--- src/rtl/threshold_dac_spi.sv ---
// Per-channel threshold responder: takes a 16-bit code over the wre/rdy handshake and writes it
// to the comparator-reference DAC as a 24-bit SPI frame, then waits for the DAC to settle.
module threshold_dac_spi #(
    parameter int unsigned CLK_DIV       = 2,
    parameter int unsigned SETTLE_CYCLES = 8,
    parameter logic [7:0]  CMD_WORD      = 8'h00
) (
    input  logic        clk_i,
    input  logic        arst_i,
    input  logic [15:0] threshold_i,
    input  logic        threshold_wre_i,
    output logic        threshold_rdy_o,
    output logic [15:0] dac_code_o,
    output logic        spi_sclk_o,
    output logic        spi_sync_n_o,
    output logic        spi_sdo_o
);

    localparam int unsigned DivW = (CLK_DIV > 1) ? $clog2(CLK_DIV) : 1;
    localparam int unsigned SetW = $clog2(SETTLE_CYCLES + 1);
    localparam logic [DivW-1:0] DivLast = DivW'(CLK_DIV - 1);
    localparam logic [SetW-1:0] SetLast = SetW'(SETTLE_CYCLES - 1);

    typedef enum logic [1:0] {StIdle, StShift, StTrail, StSettle} state_e;

    state_e            state_q, state_d;
    logic [4:0]        bit_q, bit_d;
    logic [DivW-1:0]   div_q, div_d;
    logic              phase_q, phase_d;
    logic [SetW-1:0]   settle_q, settle_d;
    logic [15:0]       code_q, code_d;
    logic              pend_q, pend_d;
    logic [15:0]       pend_code_q, pend_code_d;
    logic [15:0]       dac_q, dac_d;
    logic              rdy_q, rdy_d;
    logic              sclk_q, sclk_d;
    logic              sync_n_q, sync_n_d;
    logic              sdo_q, sdo_d;
    logic              start;
    logic              div_done;
    logic [23:0]       frame_d;

    always_comb begin
        state_d     = state_q;
        bit_d       = bit_q;
        div_d       = div_q;
        phase_d     = phase_q;
        settle_d    = settle_q;
        code_d      = code_q;
        pend_d      = pend_q;
        pend_code_d = pend_code_q;
        dac_d       = dac_q;
        start       = 1'b0;
        div_done    = (div_q == DivLast);

        unique case (state_q)
            StIdle: begin
                start = pend_q;
            end
            StShift: begin
                if (div_done) begin
                    div_d = '0;
                    if (!phase_q) begin
                        phase_d = 1'b1;
                    end else begin
                        phase_d = 1'b0;
                        if (bit_q == 5'd0) begin
                            state_d = StTrail;
                        end else begin
                            bit_d = bit_q - 5'd1;
                        end
                    end
                end else begin
                    div_d = div_q + 1'b1;
                end
            end
            StTrail: begin
                if (div_done) begin
                    div_d    = '0;
                    state_d  = StSettle;
                    settle_d = '0;
                    dac_d    = code_q;
                end else begin
                    div_d = div_q + 1'b1;
                end
            end
            StSettle: begin
                if (settle_q == SetLast) begin
                    if (pend_q) begin
                        start = 1'b1;
                    end else begin
                        state_d = StIdle;
                    end
                end else begin
                    settle_d = settle_q + 1'b1;
                end
            end
            default: begin
                state_d = StIdle;
            end
        endcase

        if (start) begin
            state_d = StShift;
            code_d  = pend_code_q;
            bit_d   = 5'd23;
            div_d   = '0;
            phase_d = 1'b0;
            pend_d  = 1'b0;
        end

        // Every accepted write lands in the pending slot; the newest code wins.
        if (threshold_wre_i) begin
            pend_d      = 1'b1;
            pend_code_d = threshold_i;
        end

        // Pins are registered from next-state so they leave the block glitch-free.
        frame_d  = {CMD_WORD, code_d};
        rdy_d    = (state_d == StIdle) && !pend_d;
        sync_n_d = !((state_d == StShift) || (state_d == StTrail));
        sclk_d   = (state_d == StShift) && phase_d;
        sdo_d    = (state_d == StShift) ? frame_d[bit_d] : 1'b0;
    end

    always_ff @(posedge clk_i or posedge arst_i) begin
        if (arst_i) begin
            state_q     <= StIdle;
            bit_q       <= 5'd0;
            div_q       <= '0;
            phase_q     <= 1'b0;
            settle_q    <= '0;
            code_q      <= 16'h0000;
            pend_q      <= 1'b0;
            pend_code_q <= 16'h0000;
            dac_q       <= 16'h0000;
            rdy_q       <= 1'b1;
            sclk_q      <= 1'b0;
            sync_n_q    <= 1'b1;
            sdo_q       <= 1'b0;
        end else begin
            state_q     <= state_d;
            bit_q       <= bit_d;
            div_q       <= div_d;
            phase_q     <= phase_d;
            settle_q    <= settle_d;
            code_q      <= code_d;
            pend_q      <= pend_d;
            pend_code_q <= pend_code_d;
            dac_q       <= dac_d;
            rdy_q       <= rdy_d;
            sclk_q      <= sclk_d;
            sync_n_q    <= sync_n_d;
            sdo_q       <= sdo_d;
        end
    end

    assign threshold_rdy_o = rdy_q;
    assign dac_code_o      = dac_q;
    assign spi_sclk_o      = sclk_q;
    assign spi_sync_n_o    = sync_n_q;
    assign spi_sdo_o       = sdo_q;

endmodule

--- config.mk ---
export PLATFORM = asap7
export DESIGN_NAME = threshold_dac_spi
export DESIGN_NICKNAME = d
export VERILOG_FILES = /design/src/rtl/threshold_dac_spi.sv
export SDC_FILE = /design/constraint.sdc
export NUM_CORES = 1
export LEC_CHECK = 0
export BUFFER_PORTS_ARGS = -buffer_cell BUFx4_ASAP7_75t_R
export CELL_PAD_IN_SITES_DETAIL_PLACEMENT = 2
export CELL_PAD_IN_SITES_GLOBAL_PLACEMENT = 2
export CORE_UTILIZATION = 25
export CORNER = WC
export DETAILED_ROUTE_END_ITERATION = 7
export PLACE_DENSITY = 0.65
export SLEW_MARGIN = 20
export SYNTH_ARGS = -nofsm -noshare
export SYNTH_HDL_FRONTEND = slang
export SYNTH_SLANG_ARGS = --single-unit
--- constraint.sdc ---
# times in ps, capacitances in fF
create_clock -name clk_i -period 800 [get_ports clk_i]
set_input_delay 200 -clock clk_i [delete_from_list [all_inputs] [get_ports clk_i]]
set_output_delay 200 -clock clk_i [all_outputs]
set_load 2 [all_outputs]
==> results.txt, run 1 <==
----------------------------------------------------
[STA]
  Post-Route Hold Slack ... 85.99 ps
  Period Utilization, post-route ... 0.8343
  Peak Freq ... 1498 MHz
  Pins over their slew limit ... 0
  Final setup violation count ... 0
  Slew @ Worst Pin ... 223.6 ps
  Maximum clock skew at final layout ... 6.411 ps
  Total Negative Setup Slacks ... 0 ps
  Worst slew margin relative to its limit ... 0.3014
  Unrepaired setup endpoints after global routing ... false
  Number of failing hold endpoints at the final stage ... 0
  Clock period minus worst slack ... 667.4 ps
  Worst setup margin ... 132.6 ps

[Clock network]
  H-tree depth ... 3
  Clock slew seen by the registers of the worst setup and hold paths ... 34 ps
  Cell at the root of the clock tree ... BUFx4
  Number of buffers added to fix hold violations after cts ... 0
  Number of buffers created by CTS ... 9
  Clock tree from TritonCTS ... done
  Number of buffers on the longest clock path ... 2
  Clock insertion delay at the later pin of the skew report ... 93 ps
  Post-CTS Setup Bufs ... 0
  Sinks on Clock Net ... 66
  Post_cts resized ... 0

[Worst hold path]
  Path category of the worst min-delay check ... reg2reg
  Hold EP ... code_q[2]
  Worst hold path stage count ... 1
  Min-delay src ... pend_code_q[2]

[Global routing]
  Via count of the first global-routing pass ... 3080
  Largest net degree at the start of global routing ... 38
  Total overflow reported by the global router ... 0
  First-pass GRT wire length ... 1.646 mm
  Aggregate global-route resource usage ... 0.05081

[Power and ir drop]
  Power Total ... 309.4 uW
  Peak VDD IR ... 1161 uV
  Cell Pwr Density ... 5217 nW/um^2
  Total leakage power ... 602.8 nW

[Placement]
  Gpl congestion ... 0.5379
  Placed cells ... 510
  Post-place setup slack ... 140.2 ps
  Count of buffers from port buffering ... 38
  Detail Placement HPWL ... 772.2 um
  Placed Instance Area ... 57.50 um^2

[Detailed routing]
  Initial DRC Count ... 58
  Wl on M2 ... 473 um
  Routed wl M4 ... 54 um
  Avg WL per Cell ... 1.979 um
  Routed M3 length ... 480 um
  Total number of vias ... 3200
  Routed Wire Length ... 1.041 mm
  Number of nets with antenna violations after detailed routing ... 0
  Average vias per placed instance ... 6.084
  Iteration count of the initial detailed-routing pass ... 2
  Number of design rule violations left after detail routing ... 0

[Die]
  Initial standard-cell utilization of the core ... 0.2556
  Number of rows created at floorplan ... 51
  Count of boundary I/O pins ... 39
  Vertical die dimension ... 16.03 um
  Area of the die ... 257.0 um^2
  Width of the die ... 16.03 um
  Core area ... 192.6 um^2

[Worst setup path]
  Category of the worst setup path launch point ... flop
  Crit Reg-Reg Startpoint ... state_q[0]
  Path type of the worst setup path ... reg2reg
  Worst setup slack for register-to-register paths ... 133 ps
  Worst path required time ... 860 ps
  End of the worst register-to-register path ... spi_sdo_o
  Max Fanout on Critical Path ... 17
  Worst-case reg-to-reg path depth ... 8
  Worst path arrival time ... 728 ps
  Nature of the critical path endpoint ... flop

[Final layout]
  Fraction of layout instances using a drive strength above 1 ... 0.3325
  NumNets Final ... 438
  Final standard cell utilization of the core ... 0.3079
  Antenna Cells ... 0
  Area growth from synthesis to layout ... 20.47%
  Post-route insts no fill ... 526
  Area of all placed cells without fillers ... 59.30 um^2

[Logic synthesis]
  Fraction of the yosys area taken by sequential cells ... 0.5083
  Distinct cell type count after synthesis ... 33
  Yosys warns ... 1
  Post-Synthesis Cell Area ... 49.22 um^2
  Synthesized netlist cell count ... 320
  Post-Synthesis Mean Instance Area ... 0.1538 um^2
  Seq cells post-synth ... 66

[Outcome]
  Result of the run ... completed

[Flow run]
  Count of maximum capacitance violations ... 0

----------------------------------------------------
==> placed cells by master, fill, tap and decap left out <==
cell type    count
AOI21x1         12
NAND2x2          2
NOR2x1           9
AO211x2          4
AO21x1           8
OR4x1            3
DFFASRHQNx1     66
AND2x4           1
AOI211x1         1
INVx3            2
OA211x2         13
AO31x2           1
AND5x1           1
AO221x1          1
BUFx3            1
BUFx8            2
BUFx2            4
XOR2x2           3
TIEHIx1         66
XNOR2x2          6
NAND2x1         36
INVx2            1
AO32x1           2
BUFx10           1
INVx4            2
NAND3x1          1
AND2x2           9
AND3x1          21
OR3x1           10
OR2x2            2
BUFx4           47
OA21x2          38
OAI21x1          3
INVx1           35
OR5x1            2
AO33x2           2
AND4x1           6
==> how the worst max path moves through the flow <==
stage / start / end / slack [ps] / cells after the start
floorplan: arst_i / spi_sync_n_o / 193 / 1
global placement: state_q[0] / spi_sdo_o / 156 / 8
detailed placement: state_q[0] / spi_sdo_o / 140 / 8
CTS: state_q[0] / spi_sdo_o / 136 / 8
global route: state_q[0] / spi_sdo_o / 116 / 8
finish: state_q[0] / spi_sdo_o / 133 / 8
==> synthesized netlist by cell type (all sizes together) <==
cell | number | share of area
AO32 | 2 | 0.0047
AND3 | 21 | 0.037
AO21 | 8 | 0.014
OAI21 | 3 | 0.0071
AOI211 | 1 | 0.0036
AND2 | 10 | 0.019
OA21 | 38 | 0.079
OR4 | 3 | 0.0062
OA211 | 13 | 0.031
AO31 | 1 | 0.0047
AND4 | 6 | 0.012
AO33 | 2 | 0.0059
OR3 | 10 | 0.018
NAND3 | 1 | 0.0033
BUF | 19 | 0.036
AO211 | 4 | 0.019
AND5 | 1 | 0.0024
DFFASRHQN | 66 | 0.51
OR2 | 2 | 0.0036
NOR2 | 9 | 0.016
XNOR2 | 6 | 0.020
AO221 | 1 | 0.0030
TIEHI | 1 | 0.00089
XOR2 | 3 | 0.0098
OR5 | 2 | 0.0047
INV | 37 | 0.033
AOI21 | 12 | 0.028
NAND2 | 38 | 0.070
==> metal layers <==
layer,global-route usage,vias up,part of all wire
M4,0.01709,26,0.052
M7,0,-,0
M1,-,1213,-
M3,0.08943,102,0.46
M6,0,0,0
M5,0.02009,0,0.032
M2,0.1241,1859,0.45
==> where the power goes <==
part           internal, mW  leakage (nW)  switching, mW
logic                0.0721           416         0.0610
clock network        0.0287          30.5         0.0278
registers            0.0976           156         0.0215
==> sequential cells by signal (all words and copies together), names as in the netlist, 2 cells and up <==
name,flops
code_q,16
dac_code_o,16
pend_code_q,16
bit_q,5
settle_q,4
state_q,2
==> cell type report <==
type	count	area (um^2)
Sequential cell	66	25.02
Multi-Input combinational cell	197	20.78
Clock buffer	13	1.545
Tie cell	66	2.887
Inverter	37	1.662
Clock inverter	3	0.2479
Timing Repair Buffer	42	4.184
Fill cell	1041	133.3
Tap cell	102	2.974
==> kinds of logic after synthesis <==
group,Yosys count,share of synthesized area
buffers and inverters,56,0.06872
and+or+nand+nor,103,0.1925
DFF,66,0.5083
other,1,0.0008886
AOI/OAI and AO/OA,85,0.2002
xor gates and xnor gates,9,0.02932
==> critical path, stage by stage (launching register included) <==
cell and delay, ps:
DFFASRHQNx1 132, OR3x1 59, OR5x1 145, NAND2x2 72, BUFx2 82, AO21x1 45, INVx1 18, OR4x1 54
AOI211x1 24
Note: power is estimated with default switching activity, not from simulation.
==> run 2, diff against run 1 <==
==> constraint.sdc (replaced) <==
# times in ps, capacitances in fF
create_clock -name clk_i -period 675 [get_ports clk_i]
set_input_delay 168.75 -clock clk_i [delete_from_list [all_inputs] [get_ports clk_i]]
set_output_delay 168.75 -clock clk_i [all_outputs]
set_load 2 [all_outputs]
==> results.txt, run 2 (synthesis results as in run 1) <==
----------------------------------------------------
[Outcome]
  Result of the run ... completed (unchanged)

[Die]
  Area of the die ... 257.0 um^2 (unchanged)
  Initial standard-cell utilization of the core ... 0.2556 (unchanged)
  Width of the die ... 16.03 um (unchanged)
  Count of boundary I/O pins ... 39 (unchanged)
  Vertical die dimension ... 16.03 um (unchanged)
  Core area ... 192.6 um^2 (unchanged)
  Number of rows created at floorplan ... 51 (unchanged)

[Clock network]
  Clock insertion delay at the later pin of the skew report ... 91 ps (was 93 ps)
  Cell at the root of the clock tree ... BUFx4 (unchanged)
  Clock slew seen by the registers of the worst setup and hold paths ... 34 ps (about the same)
  H-tree depth ... 3 (unchanged)
  Post-CTS Setup Bufs ... 0 (unchanged)
  Clock tree from TritonCTS ... done (unchanged)
  Number of buffers added to fix hold violations after cts ... 0 (unchanged)
  Post_cts resized ... 0 (unchanged)
  Number of buffers on the longest clock path ... 2 (unchanged)
  Sinks on Clock Net ... 66 (unchanged)
  Number of buffers created by CTS ... 9 (unchanged)

[Global routing]
  Most Crowded Layer GR ... M2 (unchanged)
  First-pass GRT wire length ... 1.656 mm (was 1.646 mm)
  Total overflow reported by the global router ... 0 (unchanged)
  Aggregate global-route resource usage ... 0.05053 (was 0.05081)
  M2 track demand over resource in global routing ... 0.1197 (was 0.1241)
  Routing usage on M3 ... 0.09361 (was 0.08943)
  Largest net degree at the start of global routing ... 38 (unchanged)
  M4 track demand over resource ... 0.01497 (was 0.01709)
  Via count of the first global-routing pass ... 3188 (was 3080)

[Worst hold path]
  Path category of the worst min-delay check ... reg2reg (unchanged)
  Worst hold path stage count ... 1 (unchanged)

[Final layout]
  Area growth from synthesis to layout ... 20.97% (was 20.47%)
  Total of fill cells in the finished design ... 1024 (was 1041)
  Post-route insts no fill ... 530 (was 526)
  NumNets Final ... 442 (was 438)
  Commonest cells after routing, fill and taps aside ... DFFASRHQNx1, TIEHIx1, BUFx4 (unchanged)
  Fraction of layout instances using a drive strength above 1 ... 0.3388 (was 0.3325)
  Antenna Cells ... 0 (unchanged)

[Power and ir drop]
  Cell Pwr Density ... 6124 nW/um^2 (was 5217 nW/um^2)
  Peak VDD IR ... 1240 uV (was 1161 uV)
  Total leakage power ... 608.7 nW (was 602.8 nW)
  Power Total ... 364.6 uW (was 309.4 uW)

[Worst setup path]
  Worst setup slack for register-to-register paths ... 82 ps (was 133 ps)
  Worst path required time ... 734 ps (was 860 ps)
  Worst path arrival time ... 652 ps (was 728 ps)
  Path type of the worst setup path ... reg2reg (unchanged)
  Nature of the critical path endpoint ... flop (unchanged)
  Worst-case reg-to-reg path depth ... 7 (was 8)
  Max Fanout on Critical Path ... 11 (was 17)
  Category of the worst setup path launch point ... flop (unchanged)

[Placement]
  Detail Placement HPWL ... 781.5 um (was 772.2 um)
  Gpl congestion ... 0.5619 (was 0.5379)
  Count of buffers from port buffering ... 38 (unchanged)
  Placed cells ... 514 (was 510)

[Detailed routing]
  Avg WL per Cell ... 1.928 um (was 1.979 um)
  Iteration count of the initial detailed-routing pass ... 4 (was 2)
  Routed M3 length ... 482 um (was 480 um)
  Initial DRC Count ... 90 (was 58)
  Average vias per placed instance ... 6.151 (was 6.084)
  Wl on M2 ... 446 um (was 473 um)
  Number of design rule violations left after detail routing ... 0 (unchanged)
  Number of nets with antenna violations after detailed routing ... 0 (unchanged)
  Total number of vias ... 3260 (was 3200)
  Routed wl M4 ... 58 um (was 54 um)
  Routed Wire Length ... 1.022 mm (was 1.041 mm)

[STA]
  Worst slew margin relative to its limit ... 0.3046 (was 0.3014)
  Total Negative Setup Slacks ... 0 ps (unchanged)
  Number of failing hold endpoints at the final stage ... 0 (unchanged)
  Peak Freq ... 1687 MHz (was 1498 MHz)
  Unrepaired setup endpoints after global routing ... false (unchanged)
  Period Utilization, post-route ... 0.8782 (was 0.8343)
  Maximum clock skew at final layout ... 6.081 ps (was 6.411 ps)
  Slew @ Worst Pin ... 222.5 ps (was 223.6 ps)
  Final setup violation count ... 0 (unchanged)
  Pins over their slew limit ... 0 (unchanged)
  Clock period minus worst slack ... 592.8 ps (was 667.4 ps)

[Flow run]
  Count of maximum capacitance violations ... 0 (unchanged)

----------------------------------------------------
[run 2: cell types whose count changed in the layout (fill, tap and decap cells not counted)]
| cell | change |
|---|---|
| BUFx3 | -1 |
| BUFx5 | +1 |
| BUFx8 | -2 |
| INVx5 | +1 |
| INVx4 | -2 |
| BUFx2 | +5 |
| BUFx10 | +1 |
| INVx3 | +1 |
[run 2: area by class of cell]
| type | count | area, um^2 | share of cell area |
|---|---|---|---|
| clock buffer | 13 | 1.473 | 0.02473 |
| clock inverter | 3 | 0.2479 | 0.004163 |
| inverter | 37 | 1.662 | 0.02791 |
| multi-input combinational | 197 | 20.78 | 0.3489 |
| sequential | 66 | 25.02 | 0.4202 |
| tap | 102 | 2.974 | 0.04995 |
| tie | 66 | 2.887 | 0.04848 |
| timing repair buffer | 46 | 4.505 | 0.07566 |
[run 2: worst max-delay path, cell delays in order (launching register included)]
cell         delay (ps)
DFFASRHQNx1         116
OR3x1                53
OR5x1               129
NAND2x2              74
AOI21x1              35
OA211x2              66
OR4x1                62
AOI211x1             23
[run 2: report_power, final]
group | internal (mW) | switching (mW) | total, mW
Sequential | 0.116 | 0.0240 | 0.140
Clock | 0.0323 | 0.0323 | 0.0647
Combinational | 0.0864 | 0.0733 | 0.160
Total | 0.234 | 0.130 | 0.365
[run 2: final timing paths]
kind	start	end
worst max-delay path	state_q[0]	spi_sdo_o
worst min-delay path	pend_code_q[2]	code_q[2]
worst max register to register	state_q[0]	spi_sdo_o
worst min register to register	pend_code_q[2]	code_q[2]
max in group asynchronous	arst_i	bit_q[4]
min in group asynchronous	arst_i	pend_code_q[0]
[run 2: metrics by stage]
| step | cell area, um^2 | util | hold WS [ps] | setup WS [ps] |
|---|---|---|---|---|
| floorplan | 52.07 | - | 82.19 | 99.44 |
| global placement | 57.82 | 0.3003 | 85.13 | 102.5 |
| detailed placement | 57.82 | 0.3003 | 87.47 | 87.28 |
| CTS | 59.54 | 0.3092 | 87.04 | 83.06 |
| global route | 59.54 | 0.3092 | 90.26 | 63.15 |
| finish | 59.54 | 0.3092 | 85.59 | 82.24 |
[run 2: layer usage]
metal,up-vias,part of all wire
M1,1221,-
M2,1868,0.44
M3,142,0.47
M4,29,0.057
M5,0,0.034
M6,0,0
M7,-,0
==> run 3, diff against run 2 <==
--- a/config.mk
+++ b/config.mk
@@ -11,7 +11,7 @@
 export CORE_UTILIZATION = 25
 export CORNER = WC
 export DETAILED_ROUTE_END_ITERATION = 7
-export PLACE_DENSITY = 0.65
+export PLACE_DENSITY = 0.53
 export SLEW_MARGIN = 20
 export SYNTH_ARGS = -nofsm -noshare
 export SYNTH_HDL_FRONTEND = slang
==> results.txt, run 3 (synthesis results as in run 1) <==
----------------------------------------------------
[Outcome]
  Result of the run ... completed (unchanged)

[Placement]
  Placed Instance Area ... 58.01 um^2 (was 57.82 um^2)
  Detail Placement HPWL ... 821.7 um (was 781.5 um)
  Gpl congestion ... 0.5225 (was 0.5619)
  Post-place setup slack ... 110.9 ps (was 87.28 ps)
  Count of buffers from port buffering ... 38 (unchanged)

[Clock network]
  Post-CTS Setup Bufs ... 0 (unchanged)
  Number of buffers added to fix hold violations after cts ... 0 (unchanged)
  Clock tree from TritonCTS ... done (unchanged)
  Clock slew seen by the registers of the worst setup and hold paths ... 34 ps (about the same)
  H-tree depth ... 3 (unchanged)
  Post_cts resized ... 0 (unchanged)
  Clock insertion delay at the later pin of the skew report ... 92 ps (was 91 ps)
  Number of buffers created by CTS ... 9 (unchanged)
  Cell at the root of the clock tree ... BUFx4 (unchanged)
  Number of buffers on the longest clock path ... 2 (unchanged)
  Sinks on Clock Net ... 66 (unchanged)

[STA]
  Final setup violation count ... 0 (unchanged)
  Unrepaired setup endpoints after global routing ... false (unchanged)
  Period Utilization, post-route ... 0.8401 (was 0.8782)
  Slew @ Worst Pin ... 226.3 ps (was 222.5 ps)
  Worst setup margin ... 107.9 ps (was 82.24 ps)
  Worst slew margin relative to its limit ... 0.2927 (was 0.3046)
  Total Negative Setup Slacks ... 0 ps (unchanged)
  Pins over their slew limit ... 0 (unchanged)
  Clock period minus worst slack ... 567.1 ps (was 592.8 ps)
  Maximum clock skew at final layout ... 7.113 ps (was 6.081 ps)
  Peak Freq ... 1763 MHz (was 1687 MHz)
  Post-Route Hold Slack ... 85.26 ps (was 85.59 ps)
  Number of failing hold endpoints at the final stage ... 0 (unchanged)

[Detailed routing]
  Top routing layer in use ... M5 (unchanged)
  Number of nets with antenna violations after detailed routing ... 0 (unchanged)
  Total number of vias ... 3223 (was 3260)
  Number of design rule violations left after detail routing ... 0 (unchanged)
  Routed M3 length ... 484 um (was 482 um)
  Routed Wire Length ... 1.077 mm (was 1.022 mm)
  Average vias per placed instance ... 6.047 (was 6.151)
  Routed wl M4 ... 53 um (was 58 um)
  Initial DRC Count ... 96 (was 90)
  Avg WL per Cell ... 2.021 um (was 1.928 um)
  Iteration count of the initial detailed-routing pass ... 4 (unchanged)
  Wl on M2 ... 504 um (was 446 um)

[Die]
  Width of the die ... 16.03 um (unchanged)
  Area of the die ... 257.0 um^2 (unchanged)
  Core area ... 192.6 um^2 (unchanged)
  Number of rows created at floorplan ... 51 (unchanged)
  Count of boundary I/O pins ... 39 (unchanged)
  Vertical die dimension ... 16.03 um (unchanged)
  Initial standard-cell utilization of the core ... 0.2556 (unchanged)

[Flow run]
  Count of maximum capacitance violations ... 0 (unchanged)

[Final layout]
  Fraction of layout instances using a drive strength above 1 ... 0.3434 (was 0.3388)
  Area of all placed cells without fillers ... 59.73 um^2 (was 59.54 um^2)
  Antenna Cells ... 0 (unchanged)
  Area growth from synthesis to layout ... 21.36% (was 20.97%)
  Total of fill cells in the finished design ... 1039 (was 1024)
  NumNets Final ... 445 (was 442)
  Commonest cells after routing, fill and taps aside ... DFFASRHQNx1, TIEHIx1, BUFx4 (unchanged)

[Power and ir drop]
  Cell Pwr Density ... 6121 nW/um^2 (was 6124 nW/um^2)
  Peak VDD IR ... 1315 uV (was 1240 uV)
  Total leakage power ... 611.5 nW (was 608.7 nW)

[Worst setup path]
  Worst path arrival time ... 624 ps (was 652 ps)
  Category of the worst setup path launch point ... flop (unchanged)
  Nature of the critical path endpoint ... flop (unchanged)
  Worst setup startpoint ... state_q[1] (was state_q[0])
  Path type of the worst setup path ... reg2reg (unchanged)
  Crit Reg-Reg Startpoint ... state_q[1] (was state_q[0])
  Max Fanout on Critical Path ... 14 (was 11)
  Worst path required time ... 732 ps (was 734 ps)

[Global routing]
  Via count of the first global-routing pass ... 3191 (was 3188)
  First-pass GRT wire length ... 1.715 mm (was 1.656 mm)
  Aggregate global-route resource usage ... 0.05373 (was 0.05053)
  Total overflow reported by the global router ... 0 (unchanged)
  Largest net degree at the start of global routing ... 42 (was 38)

[Worst hold path]
  Path category of the worst min-delay check ... reg2reg (unchanged)
  Min-delay src ... pend_code_q[0] (was pend_code_q[2])

----------------------------------------------------
## run 3: changes by cell type in the layout (fill, tap and decap cells not counted)
cell   change
BUFx2      +3
INVx4      +2
BUFx3      +1
BUFx5      -1
INVx3      -1
INVx5      -1
## run 3: area by class of cell
class	count	area (um^2)	share of cell area
sequential	66	25.02	0.4188
multi-input combinational	197	20.78	0.3478
timing repair buffer	49	4.695	0.07859
tap	102	2.974	0.04979
tie	66	2.887	0.04833
inverter	37	1.662	0.02783
clock buffer	13	1.473	0.02465
clock inverter	3	0.2479	0.004149
## run 3: metrics by stage
stage | total power [mW] | util | std cells
6_report | 0.3657 | 0.3102 | 533
5_1_grt | 0.3835 | 0.3102 | 533
4_1_cts | 0.3705 | 0.3102 | 533
2_1_floorplan | 0.2741 | - | 385
3_3_place_gp | 0.3050 | 0.3012 | 517
3_5_place_dp | 0.3051 | 0.3012 | 517
## run 3: critical path: stages, from the launching register on
cell	delay, ps
DFFASRHQNx1	89
BUFx2	63
INVx1	45
OR5x1	91
OA21x2	61
AO211x2	41
AO33x2	61
OR4x1	60
AOI211x1	23
## run 3: report_power, final
group / internal [mW] / leakage, nW / switching, mW
Combinational: 0.0870 / 426 / 0.0740
Sequential: 0.116 / 156 / 0.0237
Clock: 0.0323 / 29.1 / 0.0325
## run 3: worst paths after layout
path	endpoint	slack [ps]	cells after the start
max	spi_sdo_o	108	8
min	code_q[0]	85	1
max reg2reg	spi_sdo_o	108	8
min reg2reg	code_q[0]	85	1
max in group asynchronous	bit_q[2]	402	3
min in group asynchronous	pend_code_q[0]	131	2
## run 3: routing by layer
layer / track usage / vias to the layer above
M2: 0.1304 / 1871
M7: 0 / -
M3: 0.09570 / 99
M6: 0 / 0
M4: 0.01648 / 26
M5: 0.02229 / 0
M1: - / 1227
